==> config.mk <==
export PLATFORM = ihp-sg13g2
export DESIGN_NAME = iterative_mul14_seq
export DESIGN_NICKNAME = d
export VERILOG_FILES = /design/src/rtl/iterative_mul14_seq.sv
export SDC_FILE = /design/constraint.sdc
export NUM_CORES = 1
export LEC_CHECK = 0
export BUFFER_PORTS_ARGS = -buffer_cell sg13g2_buf_1
export CORE_MARGIN = 35
export CORE_UTILIZATION = 62
export DETAILED_ROUTE_END_ITERATION = 8
export PLACE_DENSITY = 0.88
export SYNTH_ARGS = -nofsm -noshare
export SYNTH_HDL_FRONTEND = slang
export SYNTH_SLANG_ARGS = --single-unit
==> constraint.sdc <==
create_clock -name clk -period 4 [get_ports clk]
set_input_delay 0.4 -clock clk [delete_from_list [all_inputs] [get_ports clk]]
set_output_delay 0.4 -clock clk [all_outputs]
set_load 0.02 [all_outputs]
==> src/rtl/iterative_mul14_seq.sv <==
// Sequencer for a 2*HW x 2*HW unsigned multiply built from four passes
// through one shared HW x HW multiplier, accumulating shifted partial products.
module iterative_mul14_seq #(
    parameter int HW = 7
) (
    input  logic              clk,
    input  logic              rst_n,
    input  logic              in_valid,
    output logic              in_ready,
    input  logic [2*HW-1:0]   in_a,
    input  logic [2*HW-1:0]   in_b,
    output logic              mul_en,
    output logic [HW-1:0]     mul_a,
    output logic [HW-1:0]     mul_b,
    input  logic [2*HW-1:0]   mul_p,
    output logic              out_valid,
    input  logic              out_ready,
    output logic [4*HW-1:0]   out_p,
    output logic              busy
);

    typedef enum logic [1:0] {
        S_IDLE = 2'd0,
        S_RUN  = 2'd1,
        S_DONE = 2'd2
    } state_t;

    state_t              r_state;
    logic [1:0]          r_step;
    logic [2*HW-1:0]     r_a;
    logic [2*HW-1:0]     r_b;
    logic [4*HW-1:0]     r_acc;
    logic                r_in_ready;
    logic                r_out_valid;
    logic                r_mul_en;
    logic [HW-1:0]       r_mul_a;
    logic [HW-1:0]       r_mul_b;
    logic                r_busy;

    state_t              w_state_nx;
    logic [1:0]          w_step_nx;
    logic [2*HW-1:0]     w_a_nx;
    logic [2*HW-1:0]     w_b_nx;
    logic [4*HW-1:0]     w_acc_nx;
    logic                w_in_ready_nx;
    logic                w_out_valid_nx;
    logic                w_mul_en_nx;
    logic [2*HW-1:0]     w_ops_nx;

    // Half-operand pair {a_half, b_half} fed to the shared multiplier for a step.
    function automatic logic [2*HW-1:0] sel_ops(input logic [1:0] step,
                                                input logic [2*HW-1:0] a,
                                                input logic [2*HW-1:0] b);
        case (step)
            2'd0:    sel_ops = {a[HW-1:0],    b[HW-1:0]};
            2'd1:    sel_ops = {a[HW-1:0],    b[2*HW-1:HW]};
            2'd2:    sel_ops = {a[2*HW-1:HW], b[HW-1:0]};
            2'd3:    sel_ops = {a[2*HW-1:HW], b[2*HW-1:HW]};
            default: sel_ops = '0;
        endcase
    endfunction

    // Partial product weighted by the significance of the halves used in a step.
    function automatic logic [4*HW-1:0] shift_pp(input logic [1:0] step,
                                                 input logic [2*HW-1:0] p);
        logic [4*HW-1:0] ext;
        ext = {{(2*HW){1'b0}}, p};
        case (step)
            2'd0:       shift_pp = ext;
            2'd1, 2'd2: shift_pp = ext << HW;
            2'd3:       shift_pp = ext << (2*HW);
            default:    shift_pp = '0;
        endcase
    endfunction

    // Next-state and next-output decode; outputs are precomputed for the coming cycle.
    always_comb begin
        w_state_nx     = r_state;
        w_step_nx      = r_step;
        w_a_nx         = r_a;
        w_b_nx         = r_b;
        w_acc_nx       = r_acc;
        w_in_ready_nx  = 1'b0;
        w_out_valid_nx = 1'b0;
        w_mul_en_nx    = 1'b0;
        w_ops_nx       = '0;
        case (r_state)
            S_IDLE: begin
                if (in_valid) begin
                    w_state_nx  = S_RUN;
                    w_step_nx   = 2'd0;
                    w_a_nx      = in_a;
                    w_b_nx      = in_b;
                    w_acc_nx    = '0;
                    w_mul_en_nx = 1'b1;
                    w_ops_nx    = sel_ops(2'd0, in_a, in_b);
                end else begin
                    w_in_ready_nx = 1'b1;
                end
            end
            S_RUN: begin
                w_acc_nx = r_acc + shift_pp(r_step, mul_p);
                if (r_step == 2'd3) begin
                    w_state_nx     = S_DONE;
                    w_out_valid_nx = 1'b1;
                end else begin
                    w_step_nx   = r_step + 2'd1;
                    w_mul_en_nx = 1'b1;
                    w_ops_nx    = sel_ops(r_step + 2'd1, r_a, r_b);
                end
            end
            S_DONE: begin
                if (out_ready) begin
                    w_state_nx    = S_IDLE;
                    w_in_ready_nx = 1'b1;
                end else begin
                    w_out_valid_nx = 1'b1;
                end
            end
            default: begin
                w_state_nx    = S_IDLE;
                w_in_ready_nx = 1'b1;
            end
        endcase
    end

    // State, datapath and registered-output update.
    always_ff @(posedge clk or negedge rst_n) begin
        if (!rst_n) begin
            r_state     <= S_IDLE;
            r_step      <= 2'd0;
            r_a         <= '0;
            r_b         <= '0;
            r_acc       <= '0;
            r_in_ready  <= 1'b1;
            r_out_valid <= 1'b0;
            r_mul_en    <= 1'b0;
            r_mul_a     <= '0;
            r_mul_b     <= '0;
            r_busy      <= 1'b0;
        end else begin
            r_state     <= w_state_nx;
            r_step      <= w_step_nx;
            r_a         <= w_a_nx;
            r_b         <= w_b_nx;
            r_acc       <= w_acc_nx;
            r_in_ready  <= w_in_ready_nx;
            r_out_valid <= w_out_valid_nx;
            r_mul_en    <= w_mul_en_nx;
            r_mul_a     <= w_ops_nx[2*HW-1:HW];
            r_mul_b     <= w_ops_nx[HW-1:0];
            r_busy      <= (w_state_nx != S_IDLE);
        end
    end

    assign in_ready  = r_in_ready;
    assign out_valid = r_out_valid;
    assign out_p     = r_acc;
    assign mul_en    = r_mul_en;
    assign mul_a     = r_mul_a;
    assign mul_b     = r_mul_b;
    assign busy      = r_busy;

endmodule
==> ihp-sg13g2_excerpts/config.mk <==
# From ihp-sg13g2/config.mk (excerpt)
# The design's config.mk overrides what is set with ?=.
export DONT_USE_CELLS += \
sg13g2_lgcp_1 \
sg13g2_sighold \
sg13g2_slgcp_1 \
sg13g2_dfrbp_2
export IO_PLACER_V ?= Metal2
export IO_PLACER_H ?= Metal3
export CORE_MARGIN ?= 17.5
export PLACE_DENSITY ?= 0.65
export MIN_ROUTING_LAYER    ?= Metal2
export MAX_ROUTING_LAYER    ?= Metal5
==> ihp-sg13g2_excerpts/tech.lef <==
# From ihp-sg13g2/lef/sg13g2_tech.lef (excerpt)
LAYER Metal1
  TYPE ROUTING ;
  DIRECTION HORIZONTAL ;
  PITCH 0.42 ;
  WIDTH 0.16 ;
END Metal1
LAYER Metal2
  TYPE ROUTING ;
  DIRECTION VERTICAL ;
  PITCH 0.48 ;
  WIDTH 0.20 ;
END Metal2
LAYER Metal3
  TYPE ROUTING ;
  DIRECTION HORIZONTAL ;
  PITCH 0.42 ;
  WIDTH 0.20 ;
END Metal3
LAYER Metal4
  TYPE ROUTING ;
  DIRECTION VERTICAL ;
  PITCH 0.48 ;
  WIDTH 0.20 ;
END Metal4
LAYER Metal5
  TYPE ROUTING ;
  DIRECTION HORIZONTAL ;
  PITCH 0.42 ;
  WIDTH 0.20 ;
END Metal5
# From ihp-sg13g2/lef/sg13g2_stdcell.lef (excerpt)
SITE CoreSite
  CLASS CORE ;
  SIZE 0.48 BY 3.78 ;
END CoreSite
==> ihp-sg13g2_excerpts/setRC.tcl <==
# From ihp-sg13g2/setRC.tcl (excerpt)
# kohm/um and pF/um, for estimates until the routed wires are extracted.
set_layer_rc -layer Metal2 -resistance 2.53519E-03 -capacitance 1.69121E-04
set_layer_rc -layer Metal3 -resistance 1.54329E-03 -capacitance 1.82832E-04
set_layer_rc -layer Metal4 -resistance 6.31424E-04 -capacitance 1.66454E-04
set_layer_rc -layer Metal5 -resistance 6.84051E-04 -capacitance 8.57431E-05
set_wire_rc -signal -resistance 2.07259E-03 -capacitance 1.73072E-04
set_wire_rc -clock -resistance 2.48603E-03 -capacitance 1.44812E-04
==> ihp-sg13g2_excerpts/cells.lib <==
/* An excerpt, not the whole library; the values are those that the flow read. Cells: for some kinds
   of gate, the type with the most total area after synthesis of the first run. Some cells of the
   worst setup path after synthesis of the first run are included. Delay tables are given for some
   arcs of that path, cut to the rows and columns near its slews and loads. Of an arc's conditions,
   only those that set its delay on the path are kept. Everything else is left out. */
/* ihp-sg13g2/lib/sg13g2_stdcell_typ_1p20V_25C.lib */
library (sg13g2_stdcell_typ_1p20V_25C) {
  delay_model : table_lookup;
  capacitive_load_unit (1,pf);
  leakage_power_unit : "1pW";
  time_unit : "1ns";
  voltage_unit : "1V";
  nom_temperature : 25;
  nom_voltage : 1.2;
  operating_conditions (sg13g2_stdcell_typ_1p20V_25C) {
    process : 1;
    temperature : 25;
    voltage : 1.2;
  }
  lu_table_template (TIMING_DELAY_7x7ds1) {
    variable_1 : input_net_transition;
    variable_2 : total_output_net_capacitance;
  }
  cell (sg13g2_a21o_2) {
    area : 14.5152;
    pin (X) {
      direction : "output";
      function : "((A1*A2)+B1)";
      max_capacitance : 0.6;
      timing () {
        related_pin : "B1";
        timing_sense : positive_unate;
        timing_type : combinational;
        when : "(A1 * !A2)";
        cell_fall (TIMING_DELAY_7x7ds1) {
          index_1 ("0.0186, 0.0966");
          index_2 ("0.001, 0.0468, 0.078");
          values ( \
            "0.115742, 0.192986, 0.230511", \
            "0.149941, 0.227516, 0.265274" \
          );
        }
      }
    }
    pin (A1) {
      direction : "input";
      capacitance : 0.00289873;
      rise_capacitance : 0.00286464;
      fall_capacitance : 0.00293283;
    }
    pin (A2) {
      direction : "input";
      capacitance : 0.00289238;
      rise_capacitance : 0.00291945;
      fall_capacitance : 0.00286531;
    }
    pin (B1) {
      direction : "input";
      capacitance : 0.00274853;
      rise_capacitance : 0.00279527;
      fall_capacitance : 0.00270179;
    }
  }
  cell (sg13g2_a22oi_1) {
    area : 10.8486;
    cell_leakage_power : 138.865;
    pin (Y) {
      direction : "output";
      function : "!((A1*A2)+(B1*B2))";
      max_capacitance : 0.3;
      timing () {
        related_pin : "B1";
        timing_sense : negative_unate;
        timing_type : combinational;
        when : "(A1 * !A2)";
        cell_rise (TIMING_DELAY_7x7ds1) {
          index_1 ("0.0186, 0.0966");
          index_2 ("0.001, 0.0234");
          values ( \
            "0.0570122, 0.189285", \
            "0.0875936, 0.225227" \
          );
        }
      }
    }
    pin (A1) {
      direction : "input";
      capacitance : 0.00310361;
      rise_capacitance : 0.00308057;
      fall_capacitance : 0.00312665;
    }
    pin (A2) {
      direction : "input";
      capacitance : 0.00309569;
      rise_capacitance : 0.00314706;
      fall_capacitance : 0.00304433;
    }
    pin (B1) {
      direction : "input";
      capacitance : 0.00303787;
      rise_capacitance : 0.00317505;
      fall_capacitance : 0.0029007;
    }
    pin (B2) {
      direction : "input";
      capacitance : 0.00301539;
      rise_capacitance : 0.00307879;
      fall_capacitance : 0.002952;
    }
  }
  cell (sg13g2_buf_4) {
    area : 14.5152;
    pin (X) {
      direction : "output";
      function : "A";
      max_capacitance : 1.2;
      timing () {
        related_pin : "A";
        timing_sense : positive_unate;
        timing_type : combinational;
        cell_rise (TIMING_DELAY_7x7ds1) {
          index_1 ("0.0966, 0.174");
          index_2 ("0.001, 0.0936, 0.156");
          values ( \
            "0.112562, 0.189354, 0.233147", \
            "0.142069, 0.221334, 0.264958" \
          );
        }
      }
    }
    pin (A) {
      direction : "input";
      capacitance : 0.00370215;
      rise_capacitance : 0.0038592;
      fall_capacitance : 0.00354511;
    }
  }
  cell (sg13g2_dfrbpq_1) {
    area : 48.9888;
    cell_leakage_power : 510.516;
    pin (Q) {
      direction : "output";
      function : "IQ";
      max_capacitance : 0.3;
    }
    pin (CLK) {
      direction : "input";
      capacitance : 0.00276968;
      rise_capacitance : 0.00296935;
      fall_capacitance : 0.00253673;
    }
    pin (D) {
      direction : "input";
      capacitance : 0.00141962;
      rise_capacitance : 0.00140953;
      fall_capacitance : 0.00142972;
    }
    pin (RESET_B) {
      direction : "input";
      capacitance : 0.00508666;
      rise_capacitance : 0.00509659;
      fall_capacitance : 0.00507838;
    }
    ff (IQ,IQN) {
      clear : "RESET_B'";
      clocked_on : "CLK";
      next_state : "D";
    }
  }
  cell (sg13g2_inv_1) {
    area : 5.4432;
    pin (Y) {
      direction : "output";
      function : "!(A)";
      max_capacitance : 0.3;
      timing () {
        related_pin : "A";
        timing_sense : negative_unate;
        timing_type : combinational;
        cell_fall (TIMING_DELAY_7x7ds1) {
          index_1 ("0.0966, 0.174, 0.3294");
          index_2 ("0.001, 0.0234, 0.039");
          values ( \
            "0.0396842, 0.11785, 0.155482", \
            "0.0504068, 0.151895, 0.196172", \
            "0.0639681, 0.20284, 0.259958" \
          );
        }
      }
    }
    pin (A) {
      direction : "input";
      capacitance : 0.00286745;
      rise_capacitance : 0.0029192;
      fall_capacitance : 0.00281571;
    }
  }
  cell (sg13g2_mux2_1) {
    area : 18.144;
    cell_leakage_power : 246.339;
    pin (X) {
      direction : "output";
      function : "(!S*A0)+(S*A1)";
      max_capacitance : 0.3;
    }
    pin (A0) {
      direction : "input";
      capacitance : 0.00278055;
      rise_capacitance : 0.00282301;
      fall_capacitance : 0.00273808;
    }
    pin (A1) {
      direction : "input";
      capacitance : 0.00288461;
      rise_capacitance : 0.0029269;
      fall_capacitance : 0.00284232;
    }
    pin (S) {
      direction : "input";
      capacitance : 0.00505031;
      rise_capacitance : 0.00509659;
      fall_capacitance : 0.00500403;
    }
  }
  cell (sg13g2_mux2_2) {
    area : 19.9584;
    pin (X) {
      direction : "output";
      function : "(!S*A0)+(S*A1)";
      max_capacitance : 0.6;
      timing () {
        related_pin : "A1";
        timing_sense : positive_unate;
        timing_type : combinational;
        cell_fall (TIMING_DELAY_7x7ds1) {
          index_1 ("0.0186, 0.0966");
          index_2 ("0.001, 0.0468");
          values ( \
            "0.117097, 0.20561", \
            "0.1503, 0.239162" \
          );
        }
      }
    }
    pin (A0) {
      direction : "input";
      capacitance : 0.00277208;
      rise_capacitance : 0.00281155;
      fall_capacitance : 0.0027326;
    }
    pin (A1) {
      direction : "input";
      capacitance : 0.00287527;
      rise_capacitance : 0.00291488;
      fall_capacitance : 0.00283566;
    }
    pin (S) {
      direction : "input";
      capacitance : 0.00504218;
      rise_capacitance : 0.0050886;
      fall_capacitance : 0.00499575;
    }
  }
  cell (sg13g2_nand2_1) {
    area : 7.2576;
    cell_leakage_power : 81.2456;
    pin (Y) {
      direction : "output";
      function : "!(A*B)";
      max_capacitance : 0.3;
    }
    pin (A) {
      direction : "input";
      capacitance : 0.00288593;
      rise_capacitance : 0.00292764;
      fall_capacitance : 0.00284422;
    }
    pin (B) {
      direction : "input";
      capacitance : 0.00297812;
      rise_capacitance : 0.00309603;
      fall_capacitance : 0.0028602;
    }
  }
  cell (sg13g2_nand3_1) {
    area : 9.072;
    pin (Y) {
      direction : "output";
      function : "!(A*B*C)";
      max_capacitance : 0.3;
      timing () {
        related_pin : "A";
        timing_sense : negative_unate;
        timing_type : combinational;
        cell_rise (TIMING_DELAY_7x7ds1) {
          index_1 ("0.0186, 0.0966");
          index_2 ("0.001, 0.0234");
          values ( \
            "0.0256186, 0.0893872", \
            "0.0492942, 0.132368" \
          );
        }
      }
    }
    pin (A) {
      direction : "input";
      capacitance : 0.00287977;
      rise_capacitance : 0.00291574;
      fall_capacitance : 0.0028438;
    }
    pin (B) {
      direction : "input";
      capacitance : 0.00300949;
      rise_capacitance : 0.00311491;
      fall_capacitance : 0.00290407;
    }
    pin (C) {
      direction : "input";
      capacitance : 0.00297917;
      rise_capacitance : 0.00310025;
      fall_capacitance : 0.00285809;
    }
  }
  cell (sg13g2_nor3_2) {
    area : 16.3296;
    pin (Y) {
      direction : "output";
      function : "!(A+B+C)";
      max_capacitance : 0.6;
      timing () {
        related_pin : "A";
        timing_sense : negative_unate;
        timing_type : combinational;
        cell_rise (TIMING_DELAY_7x7ds1) {
          index_1 ("0.0186, 0.0966");
          index_2 ("0.001, 0.0468");
          values ( \
            "0.0698204, 0.274513", \
            "0.0948904, 0.301871" \
          );
        }
      }
    }
    pin (A) {
      direction : "input";
      capacitance : 0.00575969;
      rise_capacitance : 0.00569391;
      fall_capacitance : 0.00582547;
    }
    pin (B) {
      direction : "input";
      capacitance : 0.0057518;
      rise_capacitance : 0.00575015;
      fall_capacitance : 0.00575344;
    }
    pin (C) {
      direction : "input";
      capacitance : 0.00557185;
      rise_capacitance : 0.00574315;
      fall_capacitance : 0.00540054;
    }
  }
  cell (sg13g2_o21ai_1) {
    area : 9.072;
    cell_leakage_power : 126.64;
    pin (Y) {
      direction : "output";
      function : "!((A1+A2)*B1)";
      max_capacitance : 0.3;
    }
    pin (A1) {
      direction : "input";
      capacitance : 0.00337155;
      rise_capacitance : 0.00346418;
      fall_capacitance : 0.00327892;
    }
    pin (A2) {
      direction : "input";
      capacitance : 0.0033406;
      rise_capacitance : 0.00352754;
      fall_capacitance : 0.00315366;
    }
    pin (B1) {
      direction : "input";
      capacitance : 0.00320963;
      rise_capacitance : 0.00329962;
      fall_capacitance : 0.00311964;
    }
  }
}
; ---- The excerpt's cells in the synthesized netlist of the first run
[synth_cell_usage]
columns = cell, count, total_area_um2
row1 = dfrbpq_1, 76, 3723.1
row2 = o21ai_1, 83, 753.0
row3 = a22oi_1, 47, 509.9
row4 = nand2_1, 69, 500.8
row5 = mux2_1, 21, 381.0
row6 = inv_1, 52, 283.0
row7 = nand3_1, 20, 181.4
row8 = buf_4, 5, 72.6
row9 = nor3_2, 4, 65.3
row10 = mux2_2, 1, 20.0
row11 = a21o_2, 1, 14.5
row12 = other types (23), 223, 2315.2
row13 = total, 602, 8819.8

; ---- Slew, load and delay along the worst setup path after synthesis of the first run
; Ideal clock, no wire load.
[synth_launch]
path_kind = input -> register
port_arrival_ns = 0.4000
[synth_arcs]
columns = cell, pins, edges, input_transition_ns, load_pF, arc_delay_ns
row1 = buf_4, A->X, fall->fall, 0.0000, 0.0231, 0.0688
row2 = mux2_2, A1->X, fall->fall, 0.0319, 0.0089, 0.1381
row3 = a22oi_1, B1->Y, fall->rise, 0.0456, 0.0117, 0.1318
row4 = inv_1, A->Y, rise->fall, 0.1387, 0.0060, 0.0656
row5 = a221oi_1, A2->Y, fall->rise, 0.0462, 0.0058, 0.1718
row6 = nor3_2, B->Y, rise->fall, 0.1450, 0.0116, 0.0823
row7 = a21o_2, B1->X, fall->fall, 0.0535, 0.0111, 0.1481
row8 = nand3_1, A->Y, fall->rise, 0.0429, 0.0031, 0.0396
row9 = nand4_1, B->Y, rise->fall, 0.0437, 0.0036, 0.1000
row10 = buf_4, A->X, fall->fall, 0.0809, 0.0170, 0.1036
row11 = a221oi_1, A1->Y, fall->rise, 0.0300, 0.0039, 0.1366
row12 = buf_4, A->X, rise->rise, 0.1205, 0.0229, 0.1400
row13 = nor4_2, A->Y, rise->fall, 0.0439, 0.0058, 0.0450
row14 = nor4_2, A->Y, fall->rise, 0.0346, 0.0090, 0.1644
row15 = a22oi_1, A1->Y, rise->fall, 0.1384, 0.0058, 0.1118
row16 = nor3_2, A->Y, fall->rise, 0.0793, 0.0173, 0.1630
row17 = a21oi_2, B1->Y, rise->fall, 0.1471, 0.0058, 0.0563
row18 = nor3_2, A->Y, fall->rise, 0.0507, 0.0105, 0.1227
row19 = mux2_1, S->X, rise->fall, 0.1065, 0.0029, 0.1804
row20 = nand4_1, C->Y, fall->rise, 0.0363, 0.0014, 0.0417
[synth_capture]
arrival_time_ns = 2.6116
t_required_ns = 3.8781
slack_ns = 1.2665

==> flow_summary.toml, run 1 <==
[sta]
drv_slew = 0
setup_violations = 0
max_slew_margin = 0.830
timing.fmax_ghz = 0.290
clock_skew_ns = 0.00784
rsz0062_at_grt = "no"
drv_fanout = 1
tightest_slew_ns = 0.427
finalSetupTns_ns = 0
finalHoldViolCount = 0
post-route-period-util = 0.862
finalCriticalPeriod_ns = 3.45

[die]
die_area_um2 = 35800
start_util = 0.653
die_w_um = 189
ios = 92
die_height_um = 189
tap_cells = 0
num_rows = 30
core_um2 = 13500

[final_layout]
finalNetCount = 745
drive_gt1_frac = 0.0414
antennaDiodeCount = 0
area_growth_pct = 9.56

[critical_path]
cp_max_fo = 8
critPathMaxStageDelay_ns = 0.45
crit_end = "out_p[27]"
worstPathRequired_ns = 4.20
regToRegSetupSlack_ns = 0.55
crit_start = "r_step[1]"
cpMostUsedCell = "nand4_1"
reg2reg_depth = 18
worst_setup_path_end_kind = "flip-flop"
cp-start-kind = "flip-flop"
reg2reg_from = "r_step[1]"
crit_type = "reg2reg"
cp_cell_sequence = "buf_1 > nor2b_1 > a22oi_1 > nand2b_1 > nor2b_1 > nand4_1 > nor3_1 > nand3_1 > nand4_1 > a221oi_1 > nor4_1 > nor4_2 > a22oi_1 > nor3_2 > a21oi_2 > nor3_2 > mux2_1 > nand4_1"
crit_slowest_cell = "a221oi_1"
arrival_ns = 3.65
reg2reg_to = "out_p[27]"

[clocking]
cts_setup_buffers = 0
cts_hold_buf = 0
cts_sinks = 76
htreeDepth = 4
cts_tree = "built"
cts_buffers = 17
root_buffer = "buf_4"
path_clk_slew_ns = 0.04
clk_latency_ns = 0.33
post_cts_resized = 0
clock_tree.buffer_depth = 2

[global_route]
antenna_found_initial = 0
grt_overflow = 0
grt_first_pass_wirelength_um = 31200
grt_max_degree = 17
grt_pass1_vias = 4495
grtUsageTotal = 0.0739

[power_and_ir_drop]
power_density_nw_per_um2 = 380
worst_ir_drop_vdd_v = 0.0107
total_leakage_power_nw = 291
fin_total_pwr_mw = 3.67

[run]
max-cap-violations = 0

[yosys]
yosysSeqAreaShare = 0.422
synth_ff_type = "dfrbpq_1"
synth_cells = 602
synth.net_count = 648
synthDistinctLibCells = 34
ys_warn_count = 1
syn_area_um2 = 8820
synth.avg_cell_area_um2 = 14.7
ys_seq_elements = 76

[detailed_routing]
drt-vias-per-instance = 6.72
via_count = 4713
drt-initial-drc-count = 435
drt_pre_antenna_iters = 5
wl_per_cell_um = 29.1
drt-total-wl_um = 20400
antenna_left = 0
drc = 0

[hold_path]
hold_start = "in_a[1]"
min-delay-path-class = "in2reg"

[place]
dpl.hpwl_um = 16000
port_buffers = 91
gp_congestion = 0.518

[status]
violations = "max-fanout violations"
status = "finished, violations left"
-- synth_stat cells (6+ instances only) --
| library cell | n | area share |
|---|---|---|
| a21o_1 | 10 | 0.014 |
| a21oi_1 | 32 | 0.033 |
| a22oi_1 | 47 | 0.058 |
| and2_1 | 7 | 0.0072 |
| and3_1 | 6 | 0.0086 |
| buf_1 | 39 | 0.032 |
| dfrbpq_1 | 76 | 0.42 |
| inv_1 | 52 | 0.032 |
| mux2_1 | 21 | 0.043 |
| nand2_1 | 69 | 0.057 |
| nand2b_1 | 9 | 0.0093 |
| nand3_1 | 20 | 0.021 |
| nand3b_1 | 8 | 0.012 |
| nor2_1 | 31 | 0.026 |
| nor2b_1 | 10 | 0.010 |
| nor4_1 | 6 | 0.0074 |
| o21ai_1 | 83 | 0.085 |
| or2_1 | 7 | 0.0072 |
| or3_1 | 6 | 0.0086 |
| xnor2_1 | 20 | 0.033 |
| xor2_1 | 6 | 0.0099 |
-- report_power, final --
group / switching (mW) / internal (mW) / total (mW)
Clock: 0.208 / 0.304 / 0.512
Combinational: 0.963 / 0.543 / 1.51
Sequential: 0.155 / 1.50 / 1.65
Total: 1.33 / 2.34 / 3.67
-- kinds of logic after synthesis --
logic type      synth area share
mux                       0.0455
xor+xnor                  0.0428
buf+inv                   0.0905
simple gates               0.200
compound gates             0.199
flops                      0.422
-- layout make-up --
cell class / instances / area [um^2]
Sequential cell: 76 / 3720
Fill cell: 650 / 3830
Clock buffer: 17 / 392
Clock inverter: 4 / 21.8
Inverter: 52 / 283
Multi-Input combinational cell: 422 / 4300
Timing Repair Buffer: 130 / 945
-- flip-flops by register name, indices dropped and copies added (netlist names) --
signal and flops:
out_p 28, mul_a 7, busy 1, r_b 14
out_valid 1, mul_b 7, r_a 14, r_step 2
r_state 1, in_ready 1
-- cell usage in the layout (no fill, tap or decap), types with 7 or more instances in the layout --
cell type / synthesis / layout
o21ai_1: 83 / 83
or2_1: 7 / 7
a21oi_1: 32 / 32
nand3b_1: 8 / 8
nor2b_1: 10 / 10
inv_1: 52 / 56
buf_1: 39 / 129
a21o_1: 10 / 10
dfrbpq_1: 76 / 76
nand2_1: 69 / 69
nand2b_1: 9 / 9
and2_1: 7 / 7
buf_8: 1 / 16
mux2_1: 21 / 21
xnor2_1: 20 / 20
nor2_1: 31 / 31
a22oi_1: 47 / 47
nand3_1: 20 / 20
-- worst max-delay path, delay by kind of cell (launching register included) --
kind	cells	cell delay, ns
multiplexers	1	0.13
AND/OR/NAND/NOR	12	1.80
flip-flops	1	0.27
buffers and inverters	1	0.23
AO/OA/AOI/OAI	4	0.90
-- metrics by stage --
step | instance area, um^2 | setup WS [ns] | hold WS [ns] | instances | util
floorplan | 8820 | 1.27 | 0.278 | 602 | -
global placement | 9250 | 0.824 | 0.286 | 680 | 0.685
detailed placement | 9250 | 0.619 | 0.289 | 680 | 0.685
CTS | 9670 | 0.622 | 0.229 | 701 | 0.716
global route | 9670 | 0.339 | 0.225 | 701 | 0.716
finish | 9670 | 0.552 | 0.244 | 701 | 0.716
-- routing by layer --
metal	wire length, um	part of all wire	GRT usage
Metal2	10300	0.51	0.188
Metal3	8990	0.44	0.114
Metal5	0	0	0
Metal4	1080	0.053	0.000239
-- worst min-delay path by stage --
stage,cells after the start,slack (ns),to
floorplan,2,0.28,r_a[0]
global placement,2,0.29,out_p[9]
detailed placement,2,0.29,out_p[9]
CTS,3,0.23,mul_a[1]
global route,3,0.22,r_b[8]
finish,3,0.24,mul_a[1]
Note: power is estimated with default switching activity, not from simulation.
==> run 2: changes to the inputs <==
Settings changed: CORE_UTILIZATION 62 to 40, PLACE_DENSITY 0.88 to not set.
==> flow_summary.toml, run 2 (synthesized netlist as in run 1, its figures left out) <==
[sta]
rsz0062_at_grt = "no"
max_slew_margin = 0.803
drv_slew = 0
setup_violations = 0
finalSetupTns_ns = 0
drv_fanout = 1
finalCriticalPeriod_ns = 3.45
timing.fmax_ghz = 0.290
post-route-period-util = 0.863
clock_skew_ns = 0.00686
finalHoldViolCount = 0
tightest_slew_ns = 0.495

[clocking]
clk_latency_ns = 0.30
cts_setup_buffers = 0
path_clk_slew_ns = 0.03
htreeDepth = 4
cts_sinks = 76
clock_tree.buffer_depth = 2
cts_buffers = 17
post_cts_resized = 0
cts_tree = "built"
root_buffer = "buf_8"
cts_hold_buf = 0

[critical_path]
cp_num_buf_inv = 1
worstPathRequired_ns = 4.17
cp_max_fo = 8
cpMostUsedCell = "nand4_1"
crit_slowest_cell = "a221oi_1"
cp-start-kind = "flip-flop"
critPathMaxStageDelay_ns = 0.44
worst_setup_path_end_kind = "flip-flop"
critPathTopFamily = "simple AND/OR/NAND/NOR gates"
crit_type = "reg2reg"
cp_cell_sequence = "buf_1 > nor2b_1 > a22oi_1 > nand2b_1 > nor2b_1 > nand4_1 > nor3_1 > nand3_1 > nand4_1 > a221oi_1 > nor4_1 > nor4_2 > a22oi_1 > nor3_2 > a21oi_2 > nor3_2 > mux2_1 > nand4_1"
arrival_ns = 3.62

[final_layout]
final_common_cell = "buf_1"
largest_reg_flops = 28
area_growth_pct = 13.6
n_fill_cell = 1271
final_area_um2 = 10000
antennaDiodeCount = 0
post-route-util = 0.470
finalNetCount = 745
final_cell_mix = "buf_1 (130), o21ai_1 (83), dfrbpq_1 (76)"
drive_gt1_frac = 0.0399

[place]
gp_congestion = 0.531
port_buffers = 91
placed_cell_area_um2 = 9250
dpl.hpwl_um = 16300

[detailed_routing]
drt-initial-drc-count = 253
drt-vias-per-instance = 6.49
antenna_left = 0
drt_pre_antenna_iters = 4
drt-total-wl_um = 20400
drc = 0
via_count = 4548
wl_per_cell_um = 29.1

[power_and_ir_drop]
power_density_nw_per_um2 = 400
pwr-share-seq = 0.410
p_clk_frac = 0.216
switching_share = 0.341
switchingPower_mw = 1.37
intPower_mw = 2.64
worst_ir_drop_vdd_v = 0.00540
fin_total_pwr_mw = 4.01
total_leakage_power_nw = 759
p_comb_frac = 0.374

[global_route]
antenna_found_initial = 0
grt_max_degree = 17
grt_overflow = 0
grt_first_pass_wirelength_um = 30700
grtUsageTotal = 0.0560
grt_pass1_vias = 4454

[die]
die_height_um = 219
die_w_um = 219
core_um2 = 21300
tap_cells = 0
ios = 92
start_util = 0.414
die_area_um2 = 47700
num_rows = 38

[status]
status = "finished, violations left"
violations = "max-fanout violations"

[run]
max-cap-violations = 0

[hold_path]
min-delay-path-class = "in2reg"
run 2: per-layer routing:
metal,wire length [um],global-route usage,up-vias
Metal5,0,0,-
Metal4,690,0.000806,0
Metal3,9650,0.0946,128
Metal2,10000,0.132,2102
Metal1,-,-,2318
run 2: final timing paths:
kind,startpoint,endpoint,slack (ns),depth (start not counted)
worst max-delay path,r_step[1],out_p[27],0.55,18
worst min-delay path,in_b[10],r_b[10],0.26,3
worst max register to register,r_step[1],out_p[27],0.55,18
worst min register to register,r_a[4],r_a[4],0.30,2
max in group asynchronous,rst_n,r_a[12],2.65,5
min in group asynchronous,rst_n,out_p[17],0.41,1
run 2: power groups by stage:
stage               registers (mW)  logic, mW  clock network [mW]
floorplan                     1.69       1.11                   0
global placement              1.64       1.46                   0
detailed placement            1.66       1.49                   0
CTS                           1.65       1.51               0.879
global route                  1.67       1.68               0.913
finish                        1.64       1.50               0.868
run 2: final cells by class:
cell class | instances | area, um^2 | share of cell area
Multi-Input combinational cell | 422 | 4300 | 0.429
Sequential cell | 76 | 3720 | 0.372
Timing Repair Buffer | 130 | 943 | 0.0942
Clock buffer | 17 | 749 | 0.0748
Inverter | 52 | 283 | 0.0282
Clock inverter | 4 | 21.8 | 0.00217
run 2: stage by stage:
step	hold slack, ns	worst slack, ns	std cells
detailed placement	0.291	0.594	680
floorplan	0.278	1.27	602
CTS	0.247	0.555	701
global placement	0.289	0.740	680
finish	0.262	0.548	701
global route	0.250	0.304	701
run 2: worst reg2reg max path, stage delays in order, from the launching register on:
cell,delay (ns)
dfrbpq_1,0.26
buf_1,0.22
nor2b_1,0.35
a22oi_1,0.26
nand2b_1,0.15
nor2b_1,0.09
nand4_1,0.08
nor3_1,0.06
nand3_1,0.05
nand4_1,0.27
a221oi_1,0.44
nor4_1,0.16
nor4_2,0.21
a22oi_1,0.13
nor3_2,0.18
a21oi_2,0.06
nor3_2,0.14
mux2_1,0.19
nand4_1,0.04
==> run 3: changes to the inputs <==
Clock period 4 ns to 4.5 ns, I/O delays scaled along.
==> flow_summary.toml, run 3 (synthesized netlist as in run 1, its figures left out) <==
[status]
status = "finished, violations left"
violations = "max-fanout violations"

[detailed_routing]
via_count = 4589
drt-vias-per-instance = 6.56
drc = 0
drt-total-wl_um = 20500
drt-initial-drc-count = 222
drt_pre_antenna_iters = 4
antenna_left = 0
wl_per_cell_um = 29.2

[power_and_ir_drop]
intPower_mw = 2.35
total_leakage_power_nw = 759
worst_ir_drop_vdd_v = 0.00328
p_comb_frac = 0.372
pwr-share-seq = 0.411
p_clk_frac = 0.217
power_density_nw_per_um2 = 355
switchingPower_mw = 1.21
fin_total_pwr_mw = 3.56
switching_share = 0.341

[critical_path]
worst_setup_path_end_kind = "flip-flop"
regToRegSetupSlack_ns = 1.13
crit_end = "out_p[27]"
reg2reg_to = "out_p[27]"
reg2reg_depth = 18
reg2reg_from = "r_step[1]"
worstPathRequired_ns = 4.67
crit_start = "r_step[1]"
crit_type = "reg2reg"
cp-start-kind = "flip-flop"
cp_max_fo = 8
arrival_ns = 3.54

[global_route]
grt_max_degree = 17
grt_overflow = 0
grt_first_pass_wirelength_um = 31200
grtUsageTotal = 0.0563
antenna_found_initial = 0
grt_pass1_vias = 4487

[sta]
tightest_slew_ns = 0.410
finalSetupTns_ns = 0
finalHoldViolCount = 0
holdWs_ns = 0.300
drv_fanout = 1
post-route-period-util = 0.749
rsz0062_at_grt = "no"
timing.fmax_ghz = 0.297
clock_skew_ns = 0.0102
finalCriticalPeriod_ns = 3.37
drv_slew = 0
setup_violations = 0
max_slew_margin = 0.837

[hold_path]
hold_depth = 2
min-delay-path-class = "reg2reg"

[final_layout]
finalNetCount = 744
antennaDiodeCount = 0
largest_reg_flops = 28
final_common_cell = "buf_1"
drive_gt1_frac = 0.0400
area_growth_pct = 13.5
final_cell_mix = "buf_1 (129), o21ai_1 (83), dfrbpq_1 (76)"
final_area_um2 = 10000

[die]
tap_cells = 0
core_um2 = 21300
num_rows = 38
die_w_um = 219
start_util = 0.414
die_area_um2 = 47700
ios = 92
die_height_um = 219

[clocking]
cts_sinks = 76
path_clk_slew_ns = 0.03
post_cts_resized = 0
clock_tree.buffer_depth = 2
htreeDepth = 4
cts_setup_buffers = 0
cts_tree = "built"
clk_latency_ns = 0.30
cts_buffers = 17
cts_hold_buf = 0
root_buffer = "buf_8"

[place]
gp_congestion = 0.528
dpl.hpwl_um = 16300
placed_cell_area_um2 = 9240
port_buffers = 91

[run]
max-cap-violations = 0
[run 3: worst min path at each step]
stage	start	end	slack [ns]
floorplan	r_a[0]	r_a[0]	0.28
global placement	r_b[7]	mul_b[0]	0.29
detailed placement	r_a[2]	r_a[2]	0.29
CTS	r_b[13]	mul_b[6]	0.28
global route	in_b[11]	r_b[11]	0.30
finish	r_b[13]	mul_b[6]	0.30
[run 3: cell type report]
cell class,instances,area [um^2]
Fill cell,1278,11300
Clock buffer,17,749
Timing Repair Buffer,129,936
Inverter,52,283
Clock inverter,4,21.8
Sequential cell,76,3720
Multi-Input combinational cell,422,4300
[run 3: per-stage QoR]
step | std cells | worst slack, ns | util
after global placement | 679 | 1.23 | 0.434
after detailed placement | 679 | 1.13 | 0.434
after global routing | 700 | 0.876 | 0.470
after CTS | 700 | 1.16 | 0.470
final | 700 | 1.13 | 0.470
after floorplan | 602 | 1.72 | -
[run 3: routing by layer]
| metal | GRT usage | wire [um] |
|---|---|---|
| Metal4 | 0 | 953 |
| Metal5 | 0 | 0 |
| Metal2 | 0.136 | 9810 |
| Metal3 | 0.0935 | 9700 |
[run 3: worst max-delay path, stage by stage, from the launching register on]
cell and delay (ns):
dfrbpq_1 0.25, buf_1 0.22, nor2b_1 0.34, a22oi_1 0.23, nand2b_1 0.14, nor2b_1 0.09
nand4_1 0.08, nor3_1 0.06, nand3_1 0.05, nand4_1 0.25, a221oi_1 0.43, nor4_1 0.16
nor4_2 0.21, a22oi_1 0.13, nor3_2 0.17, a21oi_2 0.06, nor3_2 0.14, mux2_1 0.19
nand4_1 0.04
[run 3: power by group through the flow]
stage	clock [mW]	combinational, mW	sequential (mW)
after detailed placement	0	1.32	1.47
final	0.771	1.32	1.46
after CTS	0.783	1.34	1.46
after global placement	0	1.29	1.46
after global routing	0.809	1.49	1.49
after floorplan	0	0.985	1.50
